## src/rtl/thor2022_page_walker_pkg.sv

```systemverilog
// Shared types for the Thor2022 hardware page-table walker.
//   L1PTE / LeafPTE : layouts of the two page-table levels as read from memory
//   TLBE            : entry written into the TLB update port
//   fault_cause_e   : cause code reported with a walker fault
//   ST_*            : walker state encoding
//   TLBADR_RANDOM   : tlbadr[15:14] code asking the TLB to pick a random way
package thor2022_page_walker_pkg;

   localparam logic [1:0] TLBADR_RANDOM = 2'b10;

   typedef enum logic [1:0] {
      FC_L1_INVALID = 2'd0,
      FC_L2_INVALID = 2'd1,
      FC_BUS_ERR    = 2'd2,
      FC_TIMEOUT    = 2'd3
   } fault_cause_e;

   typedef logic [2:0] walk_state_t;
   localparam walk_state_t ST_IDLE    = 3'd0;
   localparam walk_state_t ST_L1_REQ  = 3'd1;
   localparam walk_state_t ST_L1_WAIT = 3'd2;
   localparam walk_state_t ST_L2_REQ  = 3'd3;
   localparam walk_state_t ST_L2_WAIT = 3'd4;
   localparam walk_state_t ST_TLB_WR  = 3'd5;
   localparam walk_state_t ST_FAULT   = 3'd6;
   localparam walk_state_t ST_SETTLE  = 3'd7;

   typedef struct packed {
      logic [12:0] rsvd_hi;
      logic [18:0] l2_base;   // L2 table base [31:13]
      logic [30:0] rsvd_lo;
      logic        v;
   } L1PTE;

   typedef struct packed {
      logic [11:0] key;
      logic [19:0] ppn;
      logic [11:0] rsvd_hi;
      logic [3:0]  bc;
      logic [1:0]  rsvd_lo;
      logic sx, sw, sr, sc, x, w, r, c, s, u, a, d, g, v;
   } LeafPTE;

   typedef struct packed {
      logic [7:0]  access_count;
      logic [19:0] key;
      logic [7:0]  asid;
      logic [19:0] vpn;
      logic [19:0] ppn;
      logic [3:0]  bc;
      logic sx, sw, sr, sc, x, w, r, c, s, u, a, d, g, v;
   } TLBE;

   // Leaf PTE -> TLB entry. The accessed bit is forced because the walk itself is an access.
   function automatic TLBE make_tlbe(input logic [31:0] va, input logic [7:0] asid,
                                     input LeafPTE pte);
      TLBE t;
      t      = '0;
      t.vpn  = va[31:12];
      t.asid = asid;
      t.key  = {8'h00, pte.key};
      t.ppn  = pte.ppn;
      t.bc   = pte.bc;
      {t.sx, t.sw, t.sr, t.sc, t.x, t.w, t.r, t.c, t.s, t.u, t.a, t.d, t.g, t.v} =
         {pte.sx, pte.sw, pte.sr, pte.sc, pte.x, pte.w, pte.r, pte.c, pte.s, pte.u, 1'b1,
          pte.d, pte.g, pte.v};
      return t;
   endfunction

endpackage

```

## src/rtl/thor2022_page_walker.sv

```systemverilog
// Thor2022 hardware page-table walker.
// On a TLB miss it reads the L1 and leaf PTEs over a 64-bit read-only bus master, then writes
// the assembled TLBE into the TLB (random way) or reports a fault.
//   clk_i, rst_i                 : clock, async active-high reset
//   ptbr_i, asid_i               : L1 table base, current ASID
//   walk_en_i, tlbmiss_i, tlbmiss_adr_i : miss request from the TLB
//   tlb_rdy_i, wrtlb_o, tlbadr_o, tlbdat_o, done_o : TLB update port
//   cyc_o, stb_o, we_o, sel_o, adr_o, ack_i, err_i, dat_i : bus master
//   fault_o, fault_cause_o, fault_adr_o : fault report
//   busy_o                       : walk in progress
module thor2022_page_walker
   import thor2022_page_walker_pkg::*;
#(
   parameter int unsigned TIMEOUT = 255,
   parameter int unsigned HOLDOFF = 8
) (
   input  logic        clk_i,
   input  logic        rst_i,
   input  logic [31:0] ptbr_i,
   input  logic [7:0]  asid_i,
   input  logic        walk_en_i,
   input  logic        tlbmiss_i,
   input  logic [31:0] tlbmiss_adr_i,
   input  logic        tlb_rdy_i,
   output logic        busy_o,
   output logic        cyc_o,
   output logic        stb_o,
   output logic        we_o,
   output logic [7:0]  sel_o,
   output logic [31:0] adr_o,
   input  logic        ack_i,
   input  logic        err_i,
   input  logic [63:0] dat_i,
   output logic        wrtlb_o,
   output logic [15:0] tlbadr_o,
   output TLBE         tlbdat_o,
   output logic        fault_o,
   output logic [1:0]  fault_cause_o,
   output logic [31:0] fault_adr_o,
   output logic        done_o
);

   localparam int unsigned TW = $clog2(TIMEOUT + 1);
   localparam int unsigned HW = $clog2(HOLDOFF + 1);

   walk_state_t  r_state, w_state_nxt;
   fault_cause_e r_cause, w_cause;
   logic [31:0]  r_va;
   logic [7:0]   r_asid;
   logic [31:0]  r_adr;
   logic [TW-1:0] r_tmo;
   logic [HW-1:0] r_hold;
   logic [15:0]  r_tlbadr;
   TLBE          r_tlbdat;
   L1PTE         w_l1;
   logic         w_wait, w_tmo_hit, w_start;
   logic         w_unused;

   assign w_l1      = dat_i;
   assign w_wait    = (r_state == ST_L1_WAIT) || (r_state == ST_L2_WAIT);
   // Fires on the last wait cycle of the budget, so the fault follows TIMEOUT silent cycles.
   assign w_tmo_hit = (r_tmo == TW'(TIMEOUT - 1));
   assign w_start   = (r_state == ST_IDLE) && (w_state_nxt == ST_L1_REQ);
   assign w_unused  = ^{ptbr_i[12:0], w_l1.rsvd_hi, w_l1.rsvd_lo};

   always_comb begin
      w_state_nxt = r_state;
      w_cause     = FC_BUS_ERR;
      unique case (r_state)
         ST_IDLE:    if (walk_en_i && tlbmiss_i && (r_hold == '0)) w_state_nxt = ST_L1_REQ;
         ST_L1_REQ:  w_state_nxt = ST_L1_WAIT;
         ST_L2_REQ:  w_state_nxt = ST_L2_WAIT;
         ST_L1_WAIT, ST_L2_WAIT: begin
            // err_i has priority over ack_i when both arrive together.
            if (err_i) begin
               w_state_nxt = ST_FAULT;
               w_cause     = FC_BUS_ERR;
            end else if (ack_i) begin
               if (dat_i[0]) begin
                  w_state_nxt = (r_state == ST_L1_WAIT) ? ST_L2_REQ : ST_TLB_WR;
               end else begin
                  w_state_nxt = ST_FAULT;
                  w_cause     = (r_state == ST_L1_WAIT) ? FC_L1_INVALID : FC_L2_INVALID;
               end
            end else if (w_tmo_hit) begin
               w_state_nxt = ST_FAULT;
               w_cause     = FC_TIMEOUT;
            end
         end
         ST_TLB_WR:  if (tlb_rdy_i) w_state_nxt = ST_SETTLE;
         ST_FAULT:   w_state_nxt = ST_SETTLE;
         ST_SETTLE:  w_state_nxt = ST_IDLE;
         default:    w_state_nxt = ST_IDLE;
      endcase
   end

   always_ff @(posedge clk_i or posedge rst_i) begin
      if (rst_i) begin
         r_state  <= ST_IDLE;
         r_cause  <= FC_L1_INVALID;
         r_va     <= '0;
         r_asid   <= '0;
         r_adr    <= '0;
         r_tmo    <= '0;
         r_hold   <= '0;
         r_tlbadr <= '0;
         r_tlbdat <= '0;
      end else begin
         r_state <= w_state_nxt;

         if (r_state == ST_SETTLE) begin
            r_hold <= HW'(HOLDOFF);
         end else if ((r_state == ST_IDLE) && (r_hold != '0)) begin
            r_hold <= r_hold - HW'(1);
         end

         // The L1 address is captured here so later ptbr_i changes cannot disturb this walk.
         if (w_start) begin
            r_va   <= tlbmiss_adr_i;
            r_asid <= asid_i;
            r_adr  <= {ptbr_i[31:13], tlbmiss_adr_i[31:22], 3'b000};
         end

         if ((r_state == ST_L1_REQ) || (r_state == ST_L2_REQ)) begin
            r_tmo <= '0;
         end else if (w_wait && (r_tmo != TW'(TIMEOUT))) begin
            r_tmo <= r_tmo + TW'(1);
         end

         if ((r_state == ST_L1_WAIT) && (w_state_nxt == ST_L2_REQ)) begin
            r_adr <= {w_l1.l2_base, r_va[21:12], 3'b000};
         end

         if ((r_state == ST_L2_WAIT) && (w_state_nxt == ST_TLB_WR)) begin
            r_tlbadr <= {TLBADR_RANDOM, 4'h0, r_va[21:12]};
            r_tlbdat <= make_tlbe(r_va, r_asid, dat_i);
         end

         if (w_state_nxt == ST_FAULT) r_cause <= w_cause;
      end
   end

   // Bus strobes decode straight from state so an async reset drops them immediately.
   assign busy_o        = (r_state != ST_IDLE);
   assign cyc_o         = (r_state == ST_L1_REQ) || (r_state == ST_L2_REQ) || w_wait;
   assign stb_o         = cyc_o;
   assign we_o          = 1'b0;
   assign sel_o         = 8'hFF;
   assign adr_o         = r_adr;
   assign wrtlb_o       = (r_state == ST_TLB_WR) && tlb_rdy_i;
   assign done_o        = wrtlb_o;
   assign tlbadr_o      = r_tlbadr;
   assign tlbdat_o      = r_tlbdat;
   assign fault_o       = (r_state == ST_FAULT);
   assign fault_cause_o = r_cause;
   assign fault_adr_o   = r_va;

endmodule

```

## config.mk

```make
export PLATFORM = asap7
export DESIGN_NAME = thor2022_page_walker
export DESIGN_NICKNAME = d
export VERILOG_FILES = /design/src/rtl/thor2022_page_walker_pkg.sv /design/src/rtl/thor2022_page_walker.sv
export SDC_FILE = /design/constraint.sdc
export NUM_CORES = 1
export LEC_CHECK = 0
export ABC_CLOCK_PERIOD_IN_PS = 460
export BUFFER_PORTS_ARGS = -buffer_cell BUFx2_ASAP7_75t_R
export CAP_MARGIN = 20
export CORE_ASPECT_RATIO = 2
export CORE_MARGIN = 1
export CORE_UTILIZATION = 29
export CORNER = BC
export CTS_CLUSTER_DIAMETER = 8
export DETAILED_ROUTE_END_ITERATION = 8
export GPL_TIMING_DRIVEN = 0
export PLACE_DENSITY_LB_ADDON = 0.3
export SYNTH_ARGS = -nofsm -noshare
export SYNTH_HDL_FRONTEND = slang
export SYNTH_SLANG_ARGS = --single-unit
```

## constraint.sdc

```tcl
# times in ps, capacitances in fF
create_clock -name clk_i -period 460 [get_ports clk_i]
set_input_delay 92 -clock clk_i [delete_from_list [all_inputs] [get_ports clk_i]]
set_output_delay 92 -clock clk_i [all_outputs]
set_load 0.5 [all_outputs]
```

# Yosys cells after proc, flatten, opt, wreduce, memory -nomap -nowiden
# Index checks and enable logic that the tools add are counted.
[word_totals] reg_bits=178 in_bits=143 out_inout_bits=191 wordCells=81
[op_classes] n_addsub=2 eq_ne=13 mux=20 reduce_logical=19
[ops] cell="32-bit 2-to-1 mux" count=2
[ops] cell="3-bit 2-to-1 mux" count=7
[ops] cell="3-bit case mux with 7 select lines" count=1
[ops] cell="3-bit equality test (second input constant)" count=6
[ops] cell="8-bit 2-to-1 mux" count=2
[ops] cell="3-bit by 2-bit equality test with 1-bit output (second input constant)" count=3
[ops] cell="8-bit by 1-bit adder with 8-bit output (second input constant)" count=1
[ops] cell="8-bit equality test (second input constant)" count=1
[ops] cell="1-bit logical AND" count=8
[ops] cell="2-bit 2-to-1 mux" count=4
[ops] cell="4-bit 2-to-1 mux" count=2
[ops] cell="8-bit != test (second input constant)" count=1
[ops] cell="3-bit by 1-bit equality test with 1-bit output (second input constant)" count=2
[ops] cell="2-bit nonzero test" count=3
[ops] cell="4-bit zero test" count=1
[ops] cell="4-bit nonzero test" count=1
[ops] cell="4-bit by 1-bit subtractor with 4-bit output (second input constant)" count=1
[ops] cell="3-bit zero test" count=1
[ops] cell="1-bit logical OR" count=3
[ops] cell="3-bit nonzero test" count=1
[ops] cell="1-bit 2-to-1 mux" count=2
[ops] cell="2-bit OR reduction" count=1

# Longest topological paths before layout
# Gate-level depths: netlist of the first run.
[logic_depth] depth_word=10 ltp_mapped=8 ltp_nobuf=6

# Worst setup path before layout of the first run
# OpenSTA, ideal clock, no wires.
[synth_path] path_type="input to register" startpoint="input ack_i" endpoint="register r_adr[31] (netlist: adr_o[31])" setup_time_ps=14.6 arrival_ps=249.1 t_required_ps=445.4 setup_slack_ps=196.2 path_stages=8 n_path_buf=2 path_cell_list="BUFx6f NAND2x2 OR5x1 OA211x2 AO22x2 BUFx3 NAND2x1 OA21x2"
[synth_between] elab_chain_len=6 elab_cells_between_ends=9 classes_between="eq/ne (2); mux (4); reduce/logical (3)"
[synth_lines] item="from (decl)" line="thor2022_page_walker.sv:31" rtl="input logic ack_i,"
[synth_lines] item="3-bit 2-to-1 mux (*)" line="thor2022_page_walker.sv:78" rtl="end else if (ack_i) begin"
[synth_lines] item="3-bit 2-to-1 mux (*)" line="thor2022_page_walker.sv:75" rtl="if (err_i) begin"
[synth_lines] item="3-bit case mux with 7 select lines (*)" line="thor2022_page_walker.sv:69" rtl="unique case (r_state)"
[synth_lines] item="3-bit by 2-bit equality test with 1-bit output or 3-bit by 1-bit equality test with 1-bit output (tied branches)" line="thor2022_page_walker.sv:130, thor2022_page_walker.sv:63"
[synth_lines] item="1-bit logical AND (on tied branches)" line="thor2022_page_walker.sv:130, thor2022_page_walker.sv:63"
[synth_lines] item="32-bit 2-to-1 mux or 2-bit nonzero test (tied branches)"
[synth_lines] item="to (signal assigned)" line="thor2022_page_walker.sv:121" rtl="r_adr <= {ptbr_i[31:13], tlbmiss_adr_i[31:22], 3'b000};"
[synth_lines] item="to (signal assigned)" line="thor2022_page_walker.sv:131" rtl="r_adr <= {w_l1.l2_base, r_va[21:12], 3'b000};"
[synth_lines] item="to (decl)" line="thor2022_page_walker.sv:50" rtl="logic [31:0] r_adr;"
# Mark *: on every way between the ends. The rest lies on a longest branch, timed or not.
# A chain may end at the register's enable or synchronous reset.

# Worst setup path in the final report of the first run
[layout_path] startpoint="register r_state[1]" endpoint="output stb_o"
[layout_between] elab_chain_len=3 elab_cells_between_ends=7 classes_between="eq/ne (4); reduce/logical (3)"
[layout_lines] item="from (decl)" line="thor2022_page_walker.sv:46" rtl="walk_state_t r_state, w_state_nxt;"
[layout_lines] item="from (signal assigned)" line="thor2022_page_walker.sv:109" rtl="r_state <= w_state_nxt;"
[layout_lines] item="3-bit by 1-bit equality test with 1-bit output (tied with other cells)" line="thor2022_page_walker.sv:145" rtl="assign cyc_o = (r_state == ST_L1_REQ) || (r_state == ST_L2_REQ) || w_wait;"
[layout_lines] item="1-bit logical OR (on tied branches)" line="thor2022_page_walker.sv:145, thor2022_page_walker.sv:60"
[layout_lines] item="1-bit logical OR (*)" line="thor2022_page_walker.sv:145"
[layout_lines] item="to (decl)" line="thor2022_page_walker.sv:27" rtl="output logic stb_o,"
# Marked as above.

==> results of run 1 <==
==> final cells by class <==
cell class	count	area (sq um)	share of cell area [%]
Clock inverter	10	0.889	0.555
Multi-Input combinational cell	424	41.5	25.9
Sequential cell	164	62.2	38.8
Buffer	88	7.46	4.66
Timing Repair Buffer	273	20.6	12.9
Clock buffer	21	5.96	3.72
Tap cell	210	6.12	3.82
Inverter	153	6.77	4.22
Tie cell	197	8.62	5.38
==> critical path: stages, from the launching register on <==
cell and delay (ps):
DFFASRHQNx1 46, BUFx3 24, XOR2x2 29, NAND2x1 16, NAND2x1 17, BUFx2 16, BUFx2 12
==> synthesized netlist by cell type, drive strengths merged (7+ instances only) <==
| library cell | instances |
|---|---|
| AND3 | 11 |
| BUF | 88 |
| AND2 | 29 |
| OA22 | 10 |
| NAND2 | 150 |
| AOI21 | 11 |
| INV | 153 |
| OA21 | 143 |
| AO21 | 22 |
| DFFASRHQN | 164 |
| NOR2 | 8 |
| OR3 | 7 |
==> layer usage <==
metal,up-vias,wire [microns]
M5,0,138
M1,3305,-
M7,-,0
M2,4721,1190
M6,0,0
M3,502,1510
M4,131,334
==> power groups by stage <==
stage	combinational, uW	sequential (uW)	clock (uW)
final	1350	1080	628
after global routing	1430	1100	656
after CTS	1370	1080	641
after detailed placement	1370	1090	0
after global placement	1360	1110	0
after floorplan	975	1080	0
==> through the flow <==
stage | hold WS (ps) | cells | setup WS, ps | setup TNS (ps) | cell area (sq um)
after floorplan | 36.0 | 1026 | 59.8 | 0 | 127
after global placement | 37.5 | 1506 | -71.2 | -7395 | 152
after detailed placement | 37.7 | 1509 | 171 | 0 | 153
after CTS | 36.8 | 1540 | 143 | 0 | 160
after global routing | 35.6 | 1540 | 134 | 0 | 160
final | 37.3 | 1540 | 142 | 0 | 160
==> registers in the layout, summed over array words and instances, names as in the netlist <==
register       flops
tlbdat_o          78
fault_adr_o       32
adr_o             29
r_asid             8
r_tmo              8
r_hold             4
r_state            3
fault_cause_o      2
==> cells by family (layout without fill, tap and decap cells) <==
logic type	Yosys count	in the layout	synth area share, %
buffers and inverters	241	545	12.0
AOI/OAI and AO/OA	201	201	18.0
other	2	197	0.0741
xor gates and xnor gates	2	2	0.272
and+or+nand+nor	221	221	17.0
DFF	164	164	52.7
==> worst paths after layout <==
| check | depth (start not counted) | end | slack (ps) | from |
|---|---|---|---|---|
| setup / recovery | 6 | stb_o | 142 | r_state[1] |
| hold / removal | 1 | tlbdat_o[61] | 37 | r_asid[3] |
| setup reg to reg | 7 | adr_o[20] | 207 | r_tmo[4] |
| hold reg to reg | 1 | tlbdat_o[61] | 37 | r_asid[3] |
| max in group asynchronous | 4 | r_asid[3] | 300 | rst_i |
| min in group asynchronous | 2 | tlbdat_o[2] | 39 | rst_i |
==> metrics.md, run 1 <==
| Metric | Value |
|---|---|
| Max Fclk | 3150 MHz |
| Avg Vias per Cell | 5.62 |
| Initial drt markers | 144 |
| Via count | 8,659 |
| M4 GRT Util | 3.49% |
| Status | complete, no violations |
| Tcrit/Tclk final | 69.1% |
| Clock Latency Late Sink | 64 ps |
| Overall power | 3060 uW |
| Setup crit end kind | output pin |
| Clock Power Share | 20.5% |
| Congestion Overflow GR | 0 |
| GRT M2 Usage | 16.7% |
| Commonest register cell after synthesis | DFFASRHQNx1 |
| DR pass1 iterations | 3 |
| Min Tclk post-route | 318 ps |
| Largest cells by area after synthesis | DFFASRHQNx1, OA21x2, NAND2x1, INVx1, BUFx2 |
| Area growth syn-to-layout | 35.7% |
| Crit path launch type | flip-flop |
| CTS Sinks | 164 |
| Routability cong. | 0.534 |
| Final Max Slew Viols | 0 |
| Netlist cell types | 36 |
| Die Area | 496 sq um |
| Starting Density | 29.3% |
| Yosys reg bits | 164 |
| Share of cells above drive strength 1 | 44.5% |
| M3 usage | 15.6% |
| Async set or reset register ratio after synthesis | 100% |
| Worst vdd ir | 4.44 mV |
| H-tree depth | 4 |
| Worst slew pin tran | 116 ps |
| # fillers | 2,080 |
| Die Height | 30.5 microns |
| Worst Hold Class | reg2reg |
| CP required | 368 ps |
| Worst slew margin | 63.8% |
| CTS tree | built |
| Final net count | 1,461 |
| Postcts setup bufs | 0 |
| RSZ-0062 raised after global routing | no |
| CP max FO | 10 |
| First-pass GRT wire length | 4800 microns |
| Drt drc | 0 |
| CTS buffer count | 17 |
| Sw Ratio | 33.6% |
| Post-synthesis sequential area ratio | 52.7% |
| Internal | 2030 uW |
| Top Ports | 334 |
| Core Rows | 105 |
| Core box area | 403 sq um |
| Crit Path Class | reg2out |
| Clk root buf | BUFx8 |
| DR WL/cell | 2.06 microns |
| Sequential fraction of design power | 35.3% |
| Max clock buf depth | 2 |
| Ant. Diodes | 0 |
| Detail Route Antenna Nets | 0 |
| Logic pwr share | 44.2% |
| Net Sw Power | 1030 uW |
| Setup Skew | 9.54 ps |
| Synth warn | 1 |
| Finished Core Util | 39.8% |
| Final hold vios | 0 |
| Pwr dens | 19,100 mW/mm^2 |
| Reg clk slew, reported paths | 11 ps |
| Vias in the first global route | 8,465 |
| Lkg Pwr | 0.0902 uW |
| WL final | 3170 microns |
| Max-cap violation count | 0 |
| Die Wd | 16.3 microns |
| Largest net degree at the start of global routing | 53 |
| Final setup fails | 0 |
| Post-Syn Area per Cell | 0.142 sq um |
| CTS resizes | 0 |
| Port Buffers | 270 |
| Mapped Cells | 831 |
| Most common cell after layout, fill and taps aside | BUFx2 |
| GRT Util Overall | 7.87% |
| Critical Path AT | 226 ps |
| Mapped Area | 118 sq um |
| Most frequent cells in the layout | BUFx2, TIEHIx1, DFFASRHQNx1 |
| Grt peak-use layer | M2 |
| Yosys top cell by area | DFFASRHQNx1 |
| Post-synth top area share | 52.7% |
| # hold bufs at CTS | 0 |
| Post-DP HPWL | 2510 microns |
(Power assumes the default switching activity.)
==> run 2: changes to the inputs <==
Settings changed: ABC_CLOCK_PERIOD_IN_PS 460 to 324.
Clock period 460 ps to 324 ps, I/O delays scaled along.
==> run 2 against run 1 <==
  * Cell area did not move
  * Worst setup slack worse by 110 ps
  * Largest power group unchanged
  * Count of clock-buffer cells in the layout is 2 higher
  * Utilization is the same
  * Combinational power increased by 42%
  * First-iteration DRC count shrank 38%
  * Sequential power up 42%
  * Sequential cell count is the same
  * Highest routed layer unchanged
==> metrics.md, run 2 (same netlist as run 1, synthesis figures left out) <==
| Metric | Value |
|---|---|
| GRT Util Overall | 7.77% |
| Levels on crit path | 6 |
| RSZ-0062 raised after global routing | no |
| RR Startpoint | r_state[1] |
| DR WL/cell | 2.06 microns |
| Congestion Overflow GR | 0 |
| Core Rows | 105 |
| Area growth syn-to-layout | 35.7% |
| Placed insts | 1,508 |
| Final hold vios | 0 |
| Area post-placement | 153 sq um |
| Setup TNS Final | 0 ps |
| Lkg Pwr | 0.0899 uW |
| CTS resizes | 0 |
| Reg2reg end | tlbdat_o[34] |
| Starting Density | 29.3% |
| Most common cell after layout, fill and taps aside | BUFx2 |
| # hold bufs at CTS | 0 |
| Clk root buf | BUFx8 |
| Top Ports | 334 |
| Most frequent cells in the layout | BUFx2, TIEHIx1, DFFASRHQNx1 |
| Setup Skew | 6.22 ps |
| Worst slew margin | 55.5% |
| Routability cong. | 0.547 |
| CP startpoint | r_state[1] |
| # fillers | 2,093 |
| Largest net degree at the start of global routing | 67 |
| Crit path launch type | flip-flop |
| CP delay by family, top | buffers and inverters |
| Worst vdd ir | 6.20 mV |
| Post-route cell area | 160 sq um |
| Largest register FFs | 78 |
| Postcts setup bufs | 0 |
| Worst path cell trace | BUFx3, XOR2x2, NAND2x1, NAND2x1, BUFx2, BUFx2 |
| CTS buffer count | 17 |
| Flop2flop setup slack | 74 ps |
| Via count | 8,657 |
| Worst Hold Class | in2async |
| Max clock buf depth | 2 |
| End point of the critical path | stb_o |
| Non-Filler Instances | 1,540 |
| CP required | 259 ps |
| Tcrit/Tclk final | 88.9% |
| Port Buffers | 270 |
| Die Height | 30.5 microns |
| Critical Path AT | 223 ps |
| Status | complete, no violations |
| H-tree depth | 4 |
| First-pass GRT wire length | 4740 microns |
| Final Max Slew Viols | 0 |
| Setup crit end kind | output pin |
| WL final | 3170 microns |
| FF-to-FF path depth | 7 |
| DR pass1 iterations | 4 |
| CTS tree | built |
| Initial drt markers | 90 |
| Die Wd | 16.3 microns |
| Drt drc | 0 |
| Share of cells above drive strength 1 | 44.5% |
| Crit-path slowest cell | DFFASRHQNx1 |
| Final setup fails | 0 |
| Final net count | 1,460 |
| Crit Path Class | reg2out |
| Ant. Diodes | 0 |
| Die Area | 496 sq um |
| CTS Sinks | 164 |
| CP bufs+invs | 3 |
| Avg Vias per Cell | 5.62 |
| Vias in the first global route | 8,524 |
| Worst slew pin tran | 142 ps |
| Max-cap violation count | 0 |
| Min Tclk post-route | 288 ps |
| Detail Route Antenna Nets | 0 |
| Clock Latency Late Sink | 61 ps |
| Core box area | 403 sq um |
| CP max stage delay | 46 ps |
| Post-DP HPWL | 2480 microns |
| CP max FO | 10 |
| Max Fclk | 3470 MHz |
| Finished Core Util | 39.8% |
| Reg clk slew, reported paths | 12 ps |
| Pwr dens | 27,200 mW/mm^2 |
[run 2: changes by cell type in the layout (fill, tap and decap cells not counted), sizes merged]
cell	before	now
CKINVDC	0	1
BUF	382	383
INV	163	161
[run 2: how the worst min path moves through the flow]
| stage | start | cells past startpoint | end |
|---|---|---|---|
| after floorplan | tlbdat_o[0] | 1 | tlbdat_o[0] |
| after global placement | tlbdat_o[0] | 1 | tlbdat_o[0] |
| after detailed placement | tlbdat_o[0] | 1 | tlbdat_o[0] |
| after CTS | dat_i[18] | 2 | tlbdat_o[16] |
| after global routing | tlbmiss_adr_i[9] | 2 | fault_adr_o[9] |
| final | rst_i | 2 | tlbdat_o[1] |
[run 2: worst register-to-register path, stage by stage, from the launching register on]
cell and delay (ps):
DFFASRHQNx1 46, BUFx3 24, OA211x2 32, OR4x1 31
BUFx2 26, BUFx2 34, NAND2x1 22, OA21x2 17
[run 2: layout make-up]
class / instances / area (sq um) / area share, %
timing repair buffer: 272 / 20.3 / 12.7
clock inverter: 9 / 1.05 / 0.655
clock buffer: 23 / 6.11 / 3.81
multi-input combinational: 424 / 41.5 / 25.9
buffer: 88 / 7.46 / 4.66
sequential: 164 / 62.2 / 38.8
tap: 210 / 6.12 / 3.82
inverter: 153 / 6.78 / 4.23
tie: 197 / 8.62 / 5.38
[run 2: power by group]
| part | switching [uW] | internal (uW) | total (uW) |
|---|---|---|---|
| Combinational | 863 | 1060 | 1920 |
| Sequential | 251 | 1280 | 1530 |
| Clock | 348 | 550 | 898 |
[run 2: metrics by stage]
stage / hold slack (ps) / total power (uW) / setup slack [ps]
finish: 17.0 / 4350 / 36.0
global route: 13.3 / 4530 / 28.8
CTS: 4.80 / 4400 / 35.3
detailed placement: 38.6 / 3490 / 63.2
global placement: 37.5 / 3480 / 22.4
floorplan: 36.0 / 2910 / 87.4
[run 2: per-layer routing]
metal / wire length (microns) / GRT usage, %
M2: 1200 / 16.7
M5: 140 / 2.91
M7: 0 / 0
M4: 321 / 3.06
M6: 0 / 0
M3: 1510 / 15.5
==> run 3: changes to the inputs <==
Settings changed: CELL_PAD_IN_SITES_DETAIL_PLACEMENT set to 1, CELL_PAD_IN_SITES_GLOBAL_PLACEMENT set to 1.
==> run 3 against run 2 <==
  * Combinational power hardly changed
  * Critical path type unchanged
  * First-iteration DRC count is 14% higher
  * Clock power is 6.3% higher
==> metrics.md, run 3 (same netlist as run 1, synthesis figures left out) <==
| Metric | Value |
|---|---|
| WL final | 3310 microns |
| M3 usage | 16.6% |
| Critical Path AT | 222 ps |
| Vias in the first global route | 8,769 |
| Setup crit end kind | output pin |
| FF-to-FF path depth | 7 |
| Clock Latency Late Sink | 61 ps |
| GRT M2 Usage | 17.0% |
| Post-route cell area | 161 sq um |
| CP bufs+invs | 3 |
| Status | complete, no violations |
| Reg clk slew, reported paths | 12 ps |
| Port Buffers | 270 |
| Worst slew margin | 60.3% |
| Final net count | 1,460 |
| Most common cell after layout, fill and taps aside | BUFx2 |
| Final hold vios | 0 |
| GRT Util Overall | 8.17% |
| # fillers | 2,561 |
| RSZ-0062 raised after global routing | no |
| CTS resizes | 0 |
| Share of cells above drive strength 1 | 44.5% |
| DR pass1 iterations | 4 |
| Finished Core Util | 39.9% |
| Post-DP HPWL | 2580 microns |
| Largest net degree at the start of global routing | 66 |
| Crit Path Class | reg2out |
| WHS | 17.2 ps |
| CP delay by family, top | buffers and inverters |
| Max Fclk | 3490 MHz |
| CTS buffer count | 17 |
| Pwr dens | 27,500 mW/mm^2 |
| Drt drc | 0 |
| Core box area | 403 sq um |
| Worst vdd ir | 6.28 mV |
| Clk root buf | BUFx8 |
| # hold bufs at CTS | 0 |
| First-pass GRT wire length | 5020 microns |
| Area post-placement | 153 sq um |
| CP required | 259 ps |
| Max-cap violation count | 0 |
| Congestion Overflow GR | 0 |
| Postcts setup bufs | 0 |
| CTS tree | built |
| Die Area | 496 sq um |
| Levels on crit path | 6 |
| Die Wd | 16.3 microns |
| Setup TNS Final | 0 ps |
| RR Startpoint | r_tmo[4] |
| Grt peak-use layer | M2 |
| Most frequent cells in the layout | BUFx2, TIEHIx1, DFFASRHQNx1 |
| Area growth syn-to-layout | 36.1% |
| Worst Hold Class | in2reg |
| Worst path cell trace | BUFx3, XOR2x2, NAND2x1, NAND2x1, BUFx2, BUFx2 |
| Die Height | 30.5 microns |
| Top Ports | 334 |
| Min Tclk post-route | 286 ps |
| Hold path start | tlbmiss_adr_i[3] |
| Max clock buf depth | 2 |
| Core Rows | 105 |
| Non-Filler Instances | 1,540 |
| Largest register FFs | 78 |
| Tcrit/Tclk final | 88.4% |
| CTS Sinks | 164 |
| Min-Delay Path Depth | 2 |
| DR WL/cell | 2.15 microns |
| CP startpoint | r_state[1] |
| M4 GRT Util | 3.52% |
| Crit path launch type | flip-flop |
| Starting Density | 29.3% |
| Final setup fails | 0 |
| Detail Route Antenna Nets | 0 |
| Initial drt markers | 103 |
| Routability cong. | 0.538 |
| H-tree depth | 4 |
| Final Max Slew Viols | 0 |
| Worst slew pin tran | 127 ps |
| Placed insts | 1,508 |
| Avg Vias per Cell | 5.66 |
| CP max stage delay | 46 ps |
| CP max FO | 10 |
| Lkg Pwr | 0.0905 uW |
| Ant. Diodes | 0 |
| Setup Skew | 4.66 ps |
| Crit-path slowest cell | DFFASRHQNx1 |
| Via count | 8,719 |
-- run 3: per-stage QoR --
| step | power (uW) | worst slack [ps] |
|---|---|---|
| global route | 4590 | 26.4 |
| finish | 4410 | 37.5 |
| global placement | 3490 | 33.1 |
| CTS | 4470 | 32.8 |
| floorplan | 2910 | 87.4 |
| detailed placement | 3500 | 63.3 |
-- run 3: final timing paths --
kind                                          to  slack [ps]
worst max-delay path                       stb_o          38
min in group asynchronous       fault_cause_o[0]          17
worst max register to register         adr_o[21]          73
worst min register to register       tlbdat_o[0]          38
max in group asynchronous        fault_adr_o[26]         220
worst min-delay path              fault_adr_o[3]          17
-- run 3: power breakdown --
group / switching (uW) / internal, uW
Combinational: 864 / 1060
Clock: 365 / 590
Sequential: 253 / 1280
Total: 1480 / 2930
-- run 3: metal layers --
| layer | routed length [microns] | vias up |
|---|---|---|
| M7 | 0 | - |
| M6 | 0 | 0 |
| M5 | 130 | 0 |
| M4 | 329 | 118 |
| M3 | 1610 | 509 |
| M2 | 1230 | 4788 |
| M1 | - | 3304 |
-- run 3: worst reg2reg max path, stage delays in order (launching register included) --
cell,delay (ps)
DFFASRHQNx1,53
OR4x1,38
OR5x1,44
NAND3x2,27
BUFx6f,27
AND2x2,17
AO21x1,13
OA21x2,16
-- run 3: cell type report --
cell class	count	area (sq um)	area share (%)
inverters	153	6.78	4.22
flip-flops and latches	164	62.2	38.7
tie cells	197	8.62	5.36
well taps	210	6.12	3.81
clock inverters	10	1.21	0.753
clock buffers	22	6.42	3.99
repair buffers	272	20.3	12.7
multi-input cells	424	41.5	25.9
plain buffers	88	7.46	4.65
